File: src/rtl/spi_s_if.sv
// SPI responder bundle: serial pins toward the initiator plus the local word interface.
// Latency: none, wires only.
// Backpressure: none; rx_valid and frame_err are single-cycle strobes with no ready.
//
// Ports:
//   sclk/cs_n/mosi : SPI pins driven by the initiator.
//   miso/miso_oe   : SPI return data and its pad enable.
//   tx_data/tx_load: word to return in a later frame, captured on tx_load.
//   rx_data/rx_valid/frame_err/busy : received word, its strobe, abort strobe, activity flag.
interface spi_s_if #(
  parameter int DATA_W = 32
);
  logic              sclk;
  logic              cs_n;
  logic              mosi;
  logic              miso;
  logic              miso_oe;
  logic [DATA_W-1:0] tx_data;
  logic              tx_load;
  logic [DATA_W-1:0] rx_data;
  logic              rx_valid;
  logic              frame_err;
  logic              busy;

  // Responder side (the spi_s block).
  modport slave (
    input  sclk, cs_n, mosi, tx_data, tx_load,
    output miso, miso_oe, rx_data, rx_valid, frame_err, busy
  );

  // Initiator plus local-logic side.
  modport master (
    output sclk, cs_n, mosi, tx_data, tx_load,
    input  miso, miso_oe, rx_data, rx_valid, frame_err, busy
  );
endinterface

File: src/rtl/spi_s.sv
// SPI mode-0 responder, MSB-first DATA_W-bit frames, all pins oversampled on clk.
// Latency: rx_valid rises SYNC_STAGES+2 clk edges after the last sclk rise reaches the synchronizer.
// Backpressure: none; the received word is strobed once and local logic must take it.
//
// Ports:
//   clk, rst_n : system clock, asynchronous active-low reset.
//   bus        : spi_s_if.slave (SPI pins, tx_data/tx_load, rx_data/rx_valid, frame_err, busy).
module spi_s #(
  parameter int DATA_W      = 32,
  parameter int SYNC_STAGES = 2
) (
  input  logic   clk,
  input  logic   rst_n,
  spi_s_if.slave bus
);

  localparam int CNT_W = $clog2(DATA_W + 1);
  localparam logic [CNT_W-1:0] CNT_FULL = CNT_W'(DATA_W);

  typedef enum logic [1:0] {
    IDLE  = 2'd0,
    SHIFT = 2'd1,
    DONE  = 2'd2
  } state_t;

  state_t state, state_nxt;

  logic [SYNC_STAGES-1:0] sclk_sync, cs_sync, mosi_sync;
  logic                   sclk_hist, cs_hist;
  logic                   sclk_s, cs_s, mosi_s;
  logic                   sclk_rise, sclk_fall, cs_rise, cs_fall;

  logic [DATA_W-1:0] tx_buf;
  logic [DATA_W-1:0] tx_shift;
  logic [DATA_W-1:0] rx_shift;
  logic [DATA_W-1:0] rx_data;
  logic [CNT_W-1:0]  bit_cnt;
  logic              rx_valid;
  logic              frame_err;
  logic              miso_oe;
  logic              miso;
  logic              busy;

  // Synchronizers plus one history flop for edge detection. cs_n resets
  // to its idle (high) level so reset release never looks like a cs_fall.
  always_ff @(posedge clk or negedge rst_n) begin
    if (!rst_n) begin
      sclk_sync <= '0;
      cs_sync   <= '1;
      mosi_sync <= '0;
      sclk_hist <= 1'b0;
      cs_hist   <= 1'b1;
    end else begin
      sclk_sync <= {sclk_sync[SYNC_STAGES-2:0], bus.sclk};
      cs_sync   <= {cs_sync[SYNC_STAGES-2:0], bus.cs_n};
      mosi_sync <= {mosi_sync[SYNC_STAGES-2:0], bus.mosi};
      sclk_hist <= sclk_s;
      cs_hist   <= cs_s;
    end
  end

  assign sclk_s    = sclk_sync[SYNC_STAGES-1];
  assign cs_s      = cs_sync[SYNC_STAGES-1];
  assign mosi_s    = mosi_sync[SYNC_STAGES-1];
  assign sclk_rise =  sclk_s & ~sclk_hist;
  assign sclk_fall = ~sclk_s &  sclk_hist;
  assign cs_rise   =  cs_s   & ~cs_hist;
  assign cs_fall   = ~cs_s   &  cs_hist;

  // State register.
  always_ff @(posedge clk or negedge rst_n) begin
    if (!rst_n) state <= IDLE;
    else        state <= state_nxt;
  end

  // Next-state logic. A full count wins over a coincident cs_rise so a
  // complete word is still delivered.
  always_comb begin
    state_nxt = state;
    case (state)
      IDLE:    if (cs_fall) state_nxt = SHIFT;
      SHIFT: begin
        if (bit_cnt == CNT_FULL) state_nxt = cs_rise ? IDLE : DONE;
        else if (cs_rise)        state_nxt = IDLE;
      end
      DONE:    if (cs_rise) state_nxt = IDLE;
      default: state_nxt = IDLE;
    endcase
  end

  // Output logic. miso is forced low outside SHIFT so DONE returns zeros.
  always_comb begin
    busy = (state != IDLE);
    miso = (state == SHIFT) ? tx_shift[DATA_W-1] : 1'b0;
  end

  // Datapath. tx_buf is independent of the frame so a load mid-frame only
  // affects the next frame; a load coinciding with cs_fall is likewise deferred.
  always_ff @(posedge clk or negedge rst_n) begin
    if (!rst_n) begin
      tx_buf    <= '0;
      tx_shift  <= '0;
      rx_shift  <= '0;
      rx_data   <= '0;
      bit_cnt   <= '0;
      rx_valid  <= 1'b0;
      frame_err <= 1'b0;
      miso_oe   <= 1'b0;
    end else begin
      rx_valid  <= 1'b0;
      frame_err <= 1'b0;
      if (bus.tx_load) tx_buf <= bus.tx_data;

      case (state)
        IDLE: begin
          if (cs_fall) begin
            tx_shift <= tx_buf;
            bit_cnt  <= '0;
            miso_oe  <= 1'b1;
          end
        end
        SHIFT: begin
          if (bit_cnt == CNT_FULL) begin
            rx_data  <= rx_shift;
            rx_valid <= 1'b1;
            if (cs_rise) miso_oe <= 1'b0;
          end else if (cs_rise) begin
            // Release before the first bit is a silent cancel.
            miso_oe <= 1'b0;
            if (bit_cnt != '0) frame_err <= 1'b1;
          end else if (sclk_rise) begin
            rx_shift <= {rx_shift[DATA_W-2:0], mosi_s};
            bit_cnt  <= bit_cnt + CNT_W'(1);
          end else if (sclk_fall && (bit_cnt != '0)) begin
            // No shift on a stray fall before the first rise.
            tx_shift <= {tx_shift[DATA_W-2:0], 1'b0};
          end
        end
        DONE: begin
          if (cs_rise) miso_oe <= 1'b0;
        end
        default: miso_oe <= 1'b0;
      endcase
    end
  end

  assign bus.miso      = miso;
  assign bus.miso_oe   = miso_oe;
  assign bus.rx_data   = rx_data;
  assign bus.rx_valid  = rx_valid;
  assign bus.frame_err = frame_err;
  assign bus.busy      = busy;

endmodule

File: src/flat_wrapper.sv
// flat-port wrapper written by rule: the top's interface ports become plain ports
module spi_s_flat 
#(
  parameter int DATA_W      = 32,
  parameter int SYNC_STAGES = 2
)
  (clk, rst_n, bus_sclk, bus_cs_n, bus_mosi, bus_tx_data, bus_tx_load, bus_miso, bus_miso_oe, bus_rx_data, bus_rx_valid, bus_frame_err, bus_busy);
  spi_s_if #(.DATA_W(DATA_W)) bus_i ();
  input  logic clk;
  input  logic rst_n;
  input wire logic [$bits(bus_i.sclk)-1:0] bus_sclk;
  input wire logic [$bits(bus_i.cs_n)-1:0] bus_cs_n;
  input wire logic [$bits(bus_i.mosi)-1:0] bus_mosi;
  input wire logic [$bits(bus_i.tx_data)-1:0] bus_tx_data;
  input wire logic [$bits(bus_i.tx_load)-1:0] bus_tx_load;
  output wire logic [$bits(bus_i.miso)-1:0] bus_miso;
  output wire logic [$bits(bus_i.miso_oe)-1:0] bus_miso_oe;
  output wire logic [$bits(bus_i.rx_data)-1:0] bus_rx_data;
  output wire logic [$bits(bus_i.rx_valid)-1:0] bus_rx_valid;
  output wire logic [$bits(bus_i.frame_err)-1:0] bus_frame_err;
  output wire logic [$bits(bus_i.busy)-1:0] bus_busy;
  assign bus_i.sclk = bus_sclk;
  assign bus_i.cs_n = bus_cs_n;
  assign bus_i.mosi = bus_mosi;
  assign bus_i.tx_data = bus_tx_data;
  assign bus_i.tx_load = bus_tx_load;
  assign bus_miso = bus_i.miso;
  assign bus_miso_oe = bus_i.miso_oe;
  assign bus_rx_data = bus_i.rx_data;
  assign bus_rx_valid = bus_i.rx_valid;
  assign bus_frame_err = bus_i.frame_err;
  assign bus_busy = bus_i.busy;
  spi_s #(.DATA_W(DATA_W), .SYNC_STAGES(SYNC_STAGES)) u_core (.clk(clk), .rst_n(rst_n), .bus(bus_i));
endmodule
File: config.mk
export PLATFORM = asap7
export DESIGN_NAME = spi_s_flat
export DESIGN_NICKNAME = d
export VERILOG_FILES = /design/src/rtl/spi_s_if.sv /design/src/rtl/spi_s.sv /design/src/flat_wrapper.sv
export SDC_FILE = /design/constraint.sdc
export NUM_CORES = 1
export LEC_CHECK = 0
export ABC_CLOCK_PERIOD_IN_PS = 250
export BUFFER_PORTS_ARGS = -buffer_cell BUFx2_ASAP7_75t_R
export CORE_ASPECT_RATIO = 0.8
export CORE_MARGIN = 3
export CORE_UTILIZATION = 54
export CORNER = TC
export DETAILED_ROUTE_END_ITERATION = 8
export PLACE_DENSITY_LB_ADDON = 0.1
export SLEW_MARGIN = 20
export SYNTH_ARGS = -nofsm -noshare
export SYNTH_HDL_FRONTEND = slang
export SYNTH_SLANG_ARGS = --single-unit
export TNS_END_PERCENT = 20
File: constraint.sdc
# times in ps, capacitances in fF
create_clock -name clk -period 250 [get_ports clk]
set_input_delay 50 -clock clk [delete_from_list [all_inputs] [get_ports clk]]
set_output_delay 50 -clock clk [all_outputs]
set_load 2 [all_outputs]
==> summary.md, run 1 <==
| Metric | Value |
|---|---|
| Failing checks | negative setup slack |
| Clock slew at reported path FFs | 16 ps |
| Worst Tran Pin Value | 102 ps |
| Clk sink count | 147 |
| Row Count | 43 |
| Core area | 175 um^2 |
| Crit path DAT | 350 ps |
| Later-pin clock latency in the skew report | 84 ps |
| Initial Util | 0.563 |
| Sw frac | 0.312 |
| Grt total ovfl | 0 |
| CP Capture Type | register |
| CTS Root Cell | BUFx4 |
| Final WS setup | -37.1 ps |
| Main synth FF type | DFFASRHQNx1 |
| Routed Antenna Nets | 0 |
| Crit Path Category | reg -> reg |
| Place WS | -13.6 ps |
| Worst Path Max Fanout | 4 |
| GRT Overall Usage | 0.0606 |
| Vias in the first global route | 6078 |
| Flop pwr share | 0.439 |
| Pwr per Cell Area | 17300 nW/um^2 |
| Max-slew violations | 0 |
| Total Wirelength | 1.95 mm |
| Worst Setup SP | u_core.state[0] |
| I/O pin cnt | 75 |
| Final worst path period share | 1.15 |
| Fin util | 0.725 |
| P&R area growth vs syn | 28.8% |
| Reg-to-Reg End | u_core.bit_cnt[3] |
| Peak supply drop | 8.14 mV |
| Lkg Pwr | 96.3 nW |
| Logic pwr share | 0.260 |
| Outcome | finished with violations |
| R2R cell count | 7 |
| Die X-Extent | 21.1 um |
| TritonCTS clock tree | done |
| Filler cells | 886 |
| DR vias | 6614 |
| Internal | 0.00151 W |
| N_diodes | 0 |
| Worst Clk Skew | 6.10 ps |
| Post-route cell area | 127 um^2 |
| H-tree Lvls | 4 |
| NumNets Final | 976 |
| Die area | 381 um^2 |
| DRC violations left | 0 |
| Class of the worst hold path | in -> reg |
| Worst path required time | 313 ps |
| Worst reg2reg path startpoint | u_core.state[0] |
| Chip Height | 18.1 um |
| DR WL/cell | 1.88 um |
| Buffers added on ports | 74 |
| Clock power share | 0.301 |
| Startpoint types | register |
| FF+latch count, synth | 147 |
| Via/cell ratio | 6.39 |
| Setup crit end | u_core.bit_cnt[3] |
| Post-detail-place hpwl | 1.35 mm |
| Synth Warn # | 1 |
| First-pass GRT wire length | 3.06 mm |
| Final setup viols | 101 |
| DP Area | 114 um^2 |
| Worst reg-to-reg setup slack | -37 ps |
| RePlAce Congestion | 0.528 |
| Largest net degree at the start of global routing | 32 |
| Seq/Total Area, Yosys | 0.566 |
| Seq. cell area | 55.7 um^2 |
| Post-synthesis average cell area | 0.163 um^2 |
| Max_cap viols | 0 |
| Multi-input logic area | 36.9 um^2 |
| Share of layout cells above drive strength 1 | 0.384 |
| Clock Tree Buf Depth | 2 |
| CTS buffer count | 17 |
| Drt pass-1 iters | 4 |
| Post-Syn Area | 98.4 um^2 |
| Inst Count DP | 927 |
| Post-synth ARST share | 1.00 |
| Post-layout min period | 287 ps |
| RSZ-0062 raised after global routing | yes |
| DRT iter0 DRCs | 206 |
| Finished Layout Cells | 1035 |
| Post-Syn Instances | 605 |
| Fmax | 3480 MHz |
| Psw | 0.000683 W |
| Slew margin rel. | 0.681 |
| Unique masters post-synth | 32 |
| Hold Violations, Final | 0 |
-- power groups by stage --
| stage | sequential (W) | combinational, W | clock, W |
|---|---|---|---|
| finish | 0.000962 | 0.000569 | 0.000660 |
| global route | 0.000973 | 0.000596 | 0.000690 |
| CTS | 0.000955 | 0.000546 | 0.000666 |
| detailed placement | 0.000966 | 0.000514 | 0 |
| global placement | 0.000963 | 0.000502 | 0 |
| floorplan | 0.000949 | 0.000431 | 0 |
-- flip-flops by register name, summed over array words and instances (netlist names), 2 cells and up --
name,count
u_core.bus.rx_data,32
u_core.bit_cnt,6
u_core.state,2
u_core.mosi_sync,2
u_core.tx_buf,32
u_core.rx_shift,32
u_core.sclk_sync,2
u_core.tx_shift,32
u_core.cs_sync,2
-- worst min path at each step --
stage	from	to	slack [ps]	cells past startpoint
after floorplan	rst_n	u_core.cs_hist	23	0
after global placement	u_core.cs_sync[0]	u_core.cs_sync[1]	47	1
after detailed placement	u_core.sclk_sync[0]	u_core.sclk_sync[1]	48	1
after CTS	bus_tx_data[25]	u_core.tx_buf[25]	0.2	3
after global routing	bus_tx_data[13]	u_core.tx_buf[13]	0.2	3
final	bus_tx_data[13]	u_core.tx_buf[13]	3	3
-- metal layers --
metal,vias up,wire length (um),GRT usage
M1,2502,-,-
M2,3686,727,0.138
M3,369,935,0.114
M4,57,193,0.0234
M5,0,90,0.0218
M6,0,0,0
M7,-,0,0
-- worst max-delay path: stages (launching register included) --
cell,delay [ps]
DFFASRHQNx1,74
BUFx3,30
BUFx3,19
AO211x2,23
OR4x1,52
BUFx3,30
OAI21x1,12
OA21x2,23
-- Yosys cell counts (3+ instances only) --
cell type | count | area [um^2]
AO21x2 | 29 | 2.96
AO221x1 | 3 | 0.437
BUFx2 | 19 | 1.39
AOI21x1 | 63 | 7.35
AO21x1 | 36 | 3.15
INVx1 | 50 | 2.19
BUFx3 | 6 | 0.525
BUFx6f | 10 | 1.46
DFFASRHQNx1 | 147 | 55.7
AND2x2 | 38 | 3.32
NOR2x1 | 62 | 5.42
OAI21x1 | 3 | 0.350
NAND2x1 | 39 | 3.41
OA21x2 | 38 | 3.88
AND3x1 | 34 | 2.97
OR3x1 | 5 | 0.437
BUFx12f | 3 | 0.787
-- through the flow --
stage | hold slack [ps] | power [W] | TNS, ps
3_5_place_dp | 47.6 | 0.00148 | -330
5_1_grt | 0.157 | 0.00226 | -2316
4_1_cts | 0.180 | 0.00217 | -1615
2_1_floorplan | 23.3 | 0.00138 | -962
6_report | 3.22 | 0.00219 | -1863
3_3_place_gp | 46.9 | 0.00147 | -198
-- logic make-up (layout without fill, tap and decap cells) --
| kind of cell | Yosys count | after routing | share of synthesized area |
|---|---|---|---|
| buffers and inverters | 90 | 287 | 0.0666 |
| other | 1 | 147 | 0.000444 |
| DFF | 147 | 147 | 0.566 |
| AOI/OAI and AO/OA | 180 | 181 | 0.196 |
| and+or+nand+nor | 187 | 187 | 0.171 |
-- cells in the final DEF (no fill, tap or decap), types with 3 or more instances in the layout --
cell type	count
AND3x1	34
NAND2x1	37
OR3x1	5
AO221x1	3
OAI21x1	3
NOR2x1	53
BUFx3	42
AO21x2	31
BUFx6f	23
BUFx2	138
AND2x2	38
TIEHIx1	147
AO21x1	35
DFFASRHQNx1	147
INVx1	50
BUFx10	21
AOI21x1	63
NOR2x2	9
OA21x2	38
-- cell type report --
| cell class | instances | share of cell area |
|---|---|---|
| inverter | 51 | 0.0181 |
| tie | 147 | 0.0507 |
| tap | 86 | 0.0198 |
| clock inverter | 5 | 0.00356 |
| clock buffer | 25 | 0.0371 |
| sequential | 147 | 0.440 |
| timing repair buffer | 206 | 0.140 |
| multi-input combinational | 368 | 0.291 |
-- timing repair --
item / CTS / global route
setup buffers: 6 / 1
endpoints found under the setup margin: 99 / 103
hold buffers: 44 / 21
pin swaps: 10 / 4
gates cloned: 3 / 4
gates resized for setup: 19 / 16
hold endpoints to repair: 58 / 21
No activity file was read; power rests on OpenSTA's default activity.
==> run 2, diff against run 1 <==
--- a/config.mk
+++ b/config.mk
@@ -5,11 +5,11 @@
 export SDC_FILE = /design/constraint.sdc
 export NUM_CORES = 1
 export LEC_CHECK = 0
-export ABC_CLOCK_PERIOD_IN_PS = 250
+export ABC_CLOCK_PERIOD_IN_PS = 350
 export BUFFER_PORTS_ARGS = -buffer_cell BUFx2_ASAP7_75t_R
 export CORE_ASPECT_RATIO = 0.8
 export CORE_MARGIN = 3
-export CORE_UTILIZATION = 54
+export CORE_UTILIZATION = 64
 export CORNER = TC
 export DETAILED_ROUTE_END_ITERATION = 8
 export PLACE_DENSITY_LB_ADDON = 0.1
==> constraint.sdc (replaced) <==
# times in ps, capacitances in fF
create_clock -name clk -period 350 [get_ports clk]
set_input_delay 70 -clock clk [delete_from_list [all_inputs] [get_ports clk]]
set_output_delay 70 -clock clk [all_outputs]
set_load 2 [all_outputs]
==> summary.md, run 2 (synthesis gave the netlist of run 1 again) <==
| Metric | Value |
|---|---|
| Initial Util | 0.659 (was 0.563) |
| Outcome | complete, no violations (was finished with violations) |
| Worst path required time | 280 ps (was 313 ps) |
| Drt pass-1 iters | 4 (unchanged) |
| RSZ-0062 raised after global routing | no (was yes) |
| Share of layout cells above drive strength 1 | 0.293 (was 0.384) |
| Fmax | 2970 MHz |
| Post-detail-place hpwl | 1.25 mm (was 1.35 mm) |
| NumNets Final | 868 (was 976) |
| CP peak stage delay | 73 ps (was 74 ps) |
| Slew margin rel. | 0.317 (was 0.681) |
| Row Count | 40 (was 43) |
| DR WL/cell | 1.91 um (was 1.88 um) |
| Slowest library cell on the worst path | DFFASRHQNx1 (unchanged) |
| Crit Path Category | reg -> out (was reg -> reg) |
| Via/cell ratio | 6.60 (was 6.39) |
| Clock Tree Buf Depth | 2 (unchanged) |
| Buffers added on ports | 74 (unchanged) |
| Post-layout min period | 337 ps |
| Lkg Pwr | 81.0 nW (was 96.3 nW) |
| Routed Antenna Nets | 0 (unchanged) |
| First-pass GRT wire length | 2.89 mm (was 3.06 mm) |
| P&R area growth vs syn | 18.2% (was 28.8%) |
| Total Wirelength | 1.77 mm (was 1.95 mm) |
| Clk sink count | 147 (unchanged) |
| Max_cap viols | 0 (unchanged) |
| Largest net degree at the start of global routing | 67 (was 32) |
| RePlAce Congestion | 0.543 (was 0.528) |
| Peak supply drop | 4.38 mV (was 8.14 mV) |
| Vias in the first global route | 5743 (was 6078) |
| CTS Root Cell | BUFx4 (unchanged) |
| Worst Clk Skew | 5.37 ps (was 6.10 ps) |
| Crit path DAT | 267 ps (was 350 ps) |
| Hold Violations, Final | 0 (unchanged) |
| Worst hold margin | 2.01 ps (was 3.22 ps) |
| I/O pin cnt | 75 (unchanged) |
| Pwr per Cell Area | 13000 nW/um^2 (was 17300 nW/um^2) |
| Final worst path period share | 0.964 |
| Startpoint types | register (unchanged) |
| Final setup viols | 0 (was 101) |
| Worst Tran Pin Value | 218 ps (was 102 ps) |
| Die area | 340 um^2 (was 381 um^2) |
| Setup TNS | 0 ps (was -1863 ps) |
| DRC violations left | 0 (unchanged) |
| Crit-path cells | BUFx6f -> NAND2x1 -> NOR2x1 -> BUFx2 (was BUFx3 -> BUFx3 -> AO211x2 -> OR4x1 -> BUFx3 -> OAI21x1 -> OA21x2) |
| Grt total ovfl | 0 (unchanged) |
| Core area | 149 um^2 (was 175 um^2) |
| GRT Overall Usage | 0.0659 (was 0.0606) |
| Commonest non-fill, non-tap cells in the layout | DFFASRHQNx1, TIEHIx1, BUFx2 (unchanged) |
| Filler cells | 722 (was 886) |
| TritonCTS clock tree | done (unchanged) |
| Class of the worst hold path | in -> async (was in -> reg) |
| CTS buffer count | 17 (unchanged) |
| Clock slew at reported path FFs | 15 ps (was 16 ps) |
| Max-slew violations | 0 (unchanged) |
| Chip Height | 17.1 um (was 18.1 um) |
| Later-pin clock latency in the skew report | 84 ps (about the same) |
| Worst Path Max Fanout | 34 (was 4) |
| CP Capture Type | output pin (was register) |
| Multi-input logic area | 36.1 um^2 (was 36.9 um^2) |
| N_diodes | 0 (unchanged) |
| Seq. cell area | 55.7 um^2 (unchanged) |
| Die X-Extent | 19.9 um (was 21.1 um) |
| DRT iter0 DRCs | 148 (was 206) |
| H-tree Lvls | 4 (unchanged) |
| DR vias | 6093 (was 6614) |
[run 2: cell count changes in the layout (fill, tap and decap cells not counted), sizes merged]
cell	previous run	this run
AO21	66	65
BUF	231	126
[run 2: layer usage]
| metal | up-vias | global-route usage | part of all wire | wire length [um] |
|---|---|---|---|---|
| M1 | 2286 | - | - | - |
| M2 | 3368 | 0.144 | 0.35 | 613 |
| M3 | 371 | 0.128 | 0.49 | 870 |
| M4 | 68 | 0.0266 | 0.11 | 192 |
| M5 | 0 | 0.0260 | 0.051 | 90 |
| M6 | 0 | 0 | 0 | 0 |
| M7 | - | 0 | 0 | 0 |
[run 2: cell type report]
class	instances	share of cell area
Inverter	51	0.0197
Timing Repair Buffer	99	0.0687
Clock buffer	27	0.0432
Clock inverter	5	0.00351
Tie cell	147	0.0553
Tap cell	80	0.0201
Multi-Input combinational cell	367	0.311
Sequential cell	147	0.479
[run 2: report_power, final]
| part | switching, W | leakage [nW] | internal (W) |
|---|---|---|---|
| sequential | 0.000112 | 24.9 | 0.000574 |
| combinational | 0.000161 | 48.2 | 0.000175 |
| clock | 0.000188 | 7.81 | 0.000296 |
[run 2: path summary, 6_finish.rpt]
| check | end | slack (ps) | from | depth (start not counted) |
|---|---|---|---|---|
| max in group asynchronous | u_core.bus.rx_data[22] | 214 | rst_n | 2 |
| worst min-delay path | u_core.bus.rx_data[14] | 2 | rst_n | 1 |
| worst min register to register | u_core.sclk_sync[1] | 47 | u_core.sclk_sync[0] | 1 |
| min in group clk | u_core.tx_buf[7] | 5 | bus_tx_data[7] | 2 |
| worst max register to register | u_core.bus.rx_data[25] | 20 | u_core.bit_cnt[3] | 4 |
| worst max-delay path | bus_miso | 13 | u_core.state[1] | 4 |
[run 2: repair_timing]
| action | in CTS | in global routing |
|---|---|---|
| setup buffers | 0 | 1 |
| hold buffers | 5 | 5 |
| hold endpoints to repair | 3 | 5 |
| resized for setup | 4 | 0 |
| setup endpoints to repair | 1 | 1 |
[run 2: per-stage QoR]
stage | power, W | instance area (um^2) | std cells | utilization | worst slack [ps]
global placement | 0.00102 | 110 | 881 | 0.738 | 47.8
CTS | 0.00151 | 116 | 917 | 0.776 | 1.17
detailed placement | 0.00103 | 110 | 881 | 0.738 | 42.2
global route | 0.00155 | 116 | 923 | 0.779 | 2.12
finish | 0.00151 | 116 | 923 | 0.779 | 12.8
floorplan | 0.000982 | 105 | 751 | - | 81.2
[run 2: worst max-delay path, delay by kind of cell (launching register included)]
| kind | cells | cell delay, ps |
|---|---|---|
| flip-flops | 1 | 73 |
| AND/OR/NAND/NOR | 2 | 41 |
| buffers and inverters | 2 | 62 |
==> run 3, diff against run 2 <==
--- a/config.mk
+++ b/config.mk
@@ -5,13 +5,14 @@
 export SDC_FILE = /design/constraint.sdc
 export NUM_CORES = 1
 export LEC_CHECK = 0
-export ABC_CLOCK_PERIOD_IN_PS = 350
+export ABC_CLOCK_PERIOD_IN_PS = 312
 export BUFFER_PORTS_ARGS = -buffer_cell BUFx2_ASAP7_75t_R
 export CORE_ASPECT_RATIO = 0.8
 export CORE_MARGIN = 3
-export CORE_UTILIZATION = 64
+export CORE_UTILIZATION = 59
 export CORNER = TC
 export DETAILED_ROUTE_END_ITERATION = 8
+export MAX_ROUTING_LAYER = M5
 export PLACE_DENSITY_LB_ADDON = 0.1
 export SLEW_MARGIN = 20
 export SYNTH_ARGS = -nofsm -noshare
==> constraint.sdc (replaced) <==
# times in ps, capacitances in fF
create_clock -name clk -period 312 [get_ports clk]
set_input_delay 62.4 -clock clk [delete_from_list [all_inputs] [get_ports clk]]
set_output_delay 62.4 -clock clk [all_outputs]
set_load 2 [all_outputs]
==> summary.md, run 3 (synthesis gave the netlist of run 1 again) <==
| Metric | Value |
|---|---|
| Slew margin rel. | 0.566 (was 0.317) |
| Routed Antenna Nets | 0 (unchanged) |
| TritonCTS clock tree | done (unchanged) |
| P&R area growth vs syn | 21.9% (was 18.2%) |
| Setup crit end | u_core.bus.rx_data[7] (was bus_miso) |
| Slowest library cell on the worst path | DFFASRHQNx1 (unchanged) |
| RePlAce Congestion | 0.569 (was 0.543) |
| Commonest non-fill, non-tap cells in the layout | DFFASRHQNx1, TIEHIx1, BUFx2 (unchanged) |
| DR vias | 6320 (was 6093) |
| Lkg Pwr | 85.4 nW (was 81.0 nW) |
| Worst Path Buf+Inv | 1 (was 2) |
| Class of the worst hold path | in -> async (unchanged) |
| CTS Root Cell | BUFx4 (unchanged) |
| Crit path DAT | 369 ps (was 267 ps) |
| Worst hold margin | 2.42 ps (was 2.01 ps) |
| Chip Height | 17.6 um (was 17.1 um) |
| Peak supply drop | 6.28 mV (was 4.38 mV) |
| CP delay by family, top | simple AND/OR/NAND/NOR gates (was flip-flops) |
| Later-pin clock latency in the skew report | 85 ps (was 84 ps) |
| Fin util | 0.755 (was 0.779) |
| Core area | 159 um^2 (was 149 um^2) |
| Max-slew violations | 0 (unchanged) |
| Largest net degree at the start of global routing | 67 (unchanged) |
| Hold Violations, Final | 0 (unchanged) |
| Via/cell ratio | 6.53 (was 6.60) |
| Worst Clk Skew | 6.19 ps (was 5.37 ps) |
| DRT iter0 DRCs | 218 (was 148) |
| Fmax | 3280 MHz |
| Grt total ovfl | 0 (unchanged) |
| Crit path depth | 4 (unchanged) |
| Post-layout min period | 305 ps |
| DRC violations left | 0 (unchanged) |
| CP peak stage delay | 70 ps (was 73 ps) |
| H-tree Lvls | 4 (unchanged) |
| Worst path required time | 376 ps (was 280 ps) |
| Pwr per Cell Area | 14100 nW/um^2 (was 13000 nW/um^2) |
| CP Capture Type | register (was output pin) |
| Worst Setup SP | u_core.bit_cnt[2] (was u_core.state[1]) |
| RSZ-0062 raised after global routing | no (unchanged) |
| Crit-path cells | AND5x2 -> AND4x2 -> BUFx8 -> OA21x2 (was BUFx6f -> NAND2x1 -> NOR2x1 -> BUFx2) |
| CTS buffer count | 17 (unchanged) |
| GRT Overall Usage | 0.0808 (was 0.0659) |
| Initial Util | 0.619 (was 0.659) |
| I/O pin cnt | 75 (unchanged) |
| NumNets Final | 911 (was 868) |
| Place WS | 24.5 ps (was 42.2 ps) |
| Clk sink count | 147 (unchanged) |
| Worst reg2reg path startpoint | u_core.bit_cnt[2] (was u_core.bit_cnt[3]) |
| Clock slew at reported path FFs | 17 ps (was 15 ps) |
| Setup TNS | 0 ps (unchanged) |
| Final worst path period share | 0.978 |
| Final WS setup | 6.97 ps (was 12.8 ps) |
| Clock Tree Buf Depth | 2 (unchanged) |
| DR WL/cell | 1.87 um (was 1.91 um) |
| Drt pass-1 iters | 4 (unchanged) |
| Row Count | 41 (was 40) |
| Final setup viols | 0 (unchanged) |
| Max_cap viols | 0 (unchanged) |
| Buffers added on ports | 74 (unchanged) |
| Outcome | complete, no violations (unchanged) |
| First-pass GRT wire length | 2.94 mm (was 2.89 mm) |
| N_diodes | 0 (unchanged) |
| Worst Tran Pin Value | 139 ps (was 218 ps) |
| Die X-Extent | 20.4 um (was 19.9 um) |
| Worst Path Max Fanout | 66 (was 34) |
| Vias in the first global route | 5983 (was 5743) |
| Startpoint types | register (unchanged) |
| Die area | 359 um^2 (was 340 um^2) |
| Post-detail-place hpwl | 1.23 mm (was 1.25 mm) |
| Share of layout cells above drive strength 1 | 0.328 (was 0.293) |
| Worst reg-to-reg setup slack | 7 ps (was 20 ps) |
| R2R cell count | 4 (unchanged) |
| Total Wirelength | 1.81 mm (was 1.77 mm) |
| Reg-to-Reg End | u_core.bus.rx_data[7] (was u_core.bus.rx_data[25]) |
| Crit Path Category | reg -> reg (was reg -> out) |
-- run 3: cell types whose count changed in the layout (fill, tap and decap cells not counted), moves of 2 or more --
cell	previous run	this run
INVx5	1	8
BUFx2	85	109
BUFx6f	9	5
BUFx3	6	21
INVx4	3	1
BUFx4	2	4
-- run 3: metrics by stage --
step / instances / total power, W / area [um^2]
global route: 968 / 0.00174 / 120
detailed placement: 888 / 0.00116 / 111
finish: 968 / 0.00169 / 120
CTS: 963 / 0.00169 / 119
global placement: 888 / 0.00115 / 111
floorplan: 751 / 0.00110 / 105
-- run 3: layout make-up --
type | count | area [um^2]
Sequential cell | 147 | 55.7
Fill cell | 739 | 39.0
Timing Repair Buffer | 142 | 11.7
Clock buffer | 20 | 3.92
Clock inverter | 12 | 1.39
Tie cell | 147 | 6.43
Inverter | 51 | 2.29
Multi-Input combinational cell | 367 | 36.2
Tap cell | 82 | 2.39
-- run 3: what timing repair did --
item,CTS,global route
setup buffers,4,4
pin swaps,1,1
gates resized for setup,8,6
endpoints found under the hold margin,65,0
setup endpoints to repair,1,13
cloned,1,1
hold buffers,38,0
-- run 3: power breakdown --
group          leakage, nW  internal [W]  total (W)  switching, W
sequential            24.9      0.000643   0.000765      0.000122
combinational         53.2      0.000216   0.000406      0.000191
clock                 7.26      0.000280   0.000518      0.000237
total                 85.4       0.00114    0.00169      0.000550
-- run 3: layer usage --
| layer | vias to the layer above | wire (um) | GRT usage | share of wire |
|---|---|---|---|---|
| M5 | 0 | 88 | 0.0257 | 0.049 |
| M6 | 0 | 0 | - | 0 |
| M3 | 352 | 860 | 0.116 | 0.48 |
| M2 | 3536 | 647 | 0.137 | 0.36 |
| M4 | 60 | 211 | 0.0275 | 0.12 |
| M1 | 2372 | - | - | - |
| M7 | - | 0 | - | 0 |
-- run 3: how the worst min path moves through the flow --
stage / end / slack (ps)
after floorplan: u_core.cs_hist / 36
after global placement: u_core.mosi_sync[1] / 48
after detailed placement: u_core.mosi_sync[1] / 47
after CTS: u_core.tx_buf[28] / 9
after global routing: u_core.tx_buf[28] / 2
final: u_core.tx_buf[28] / 2
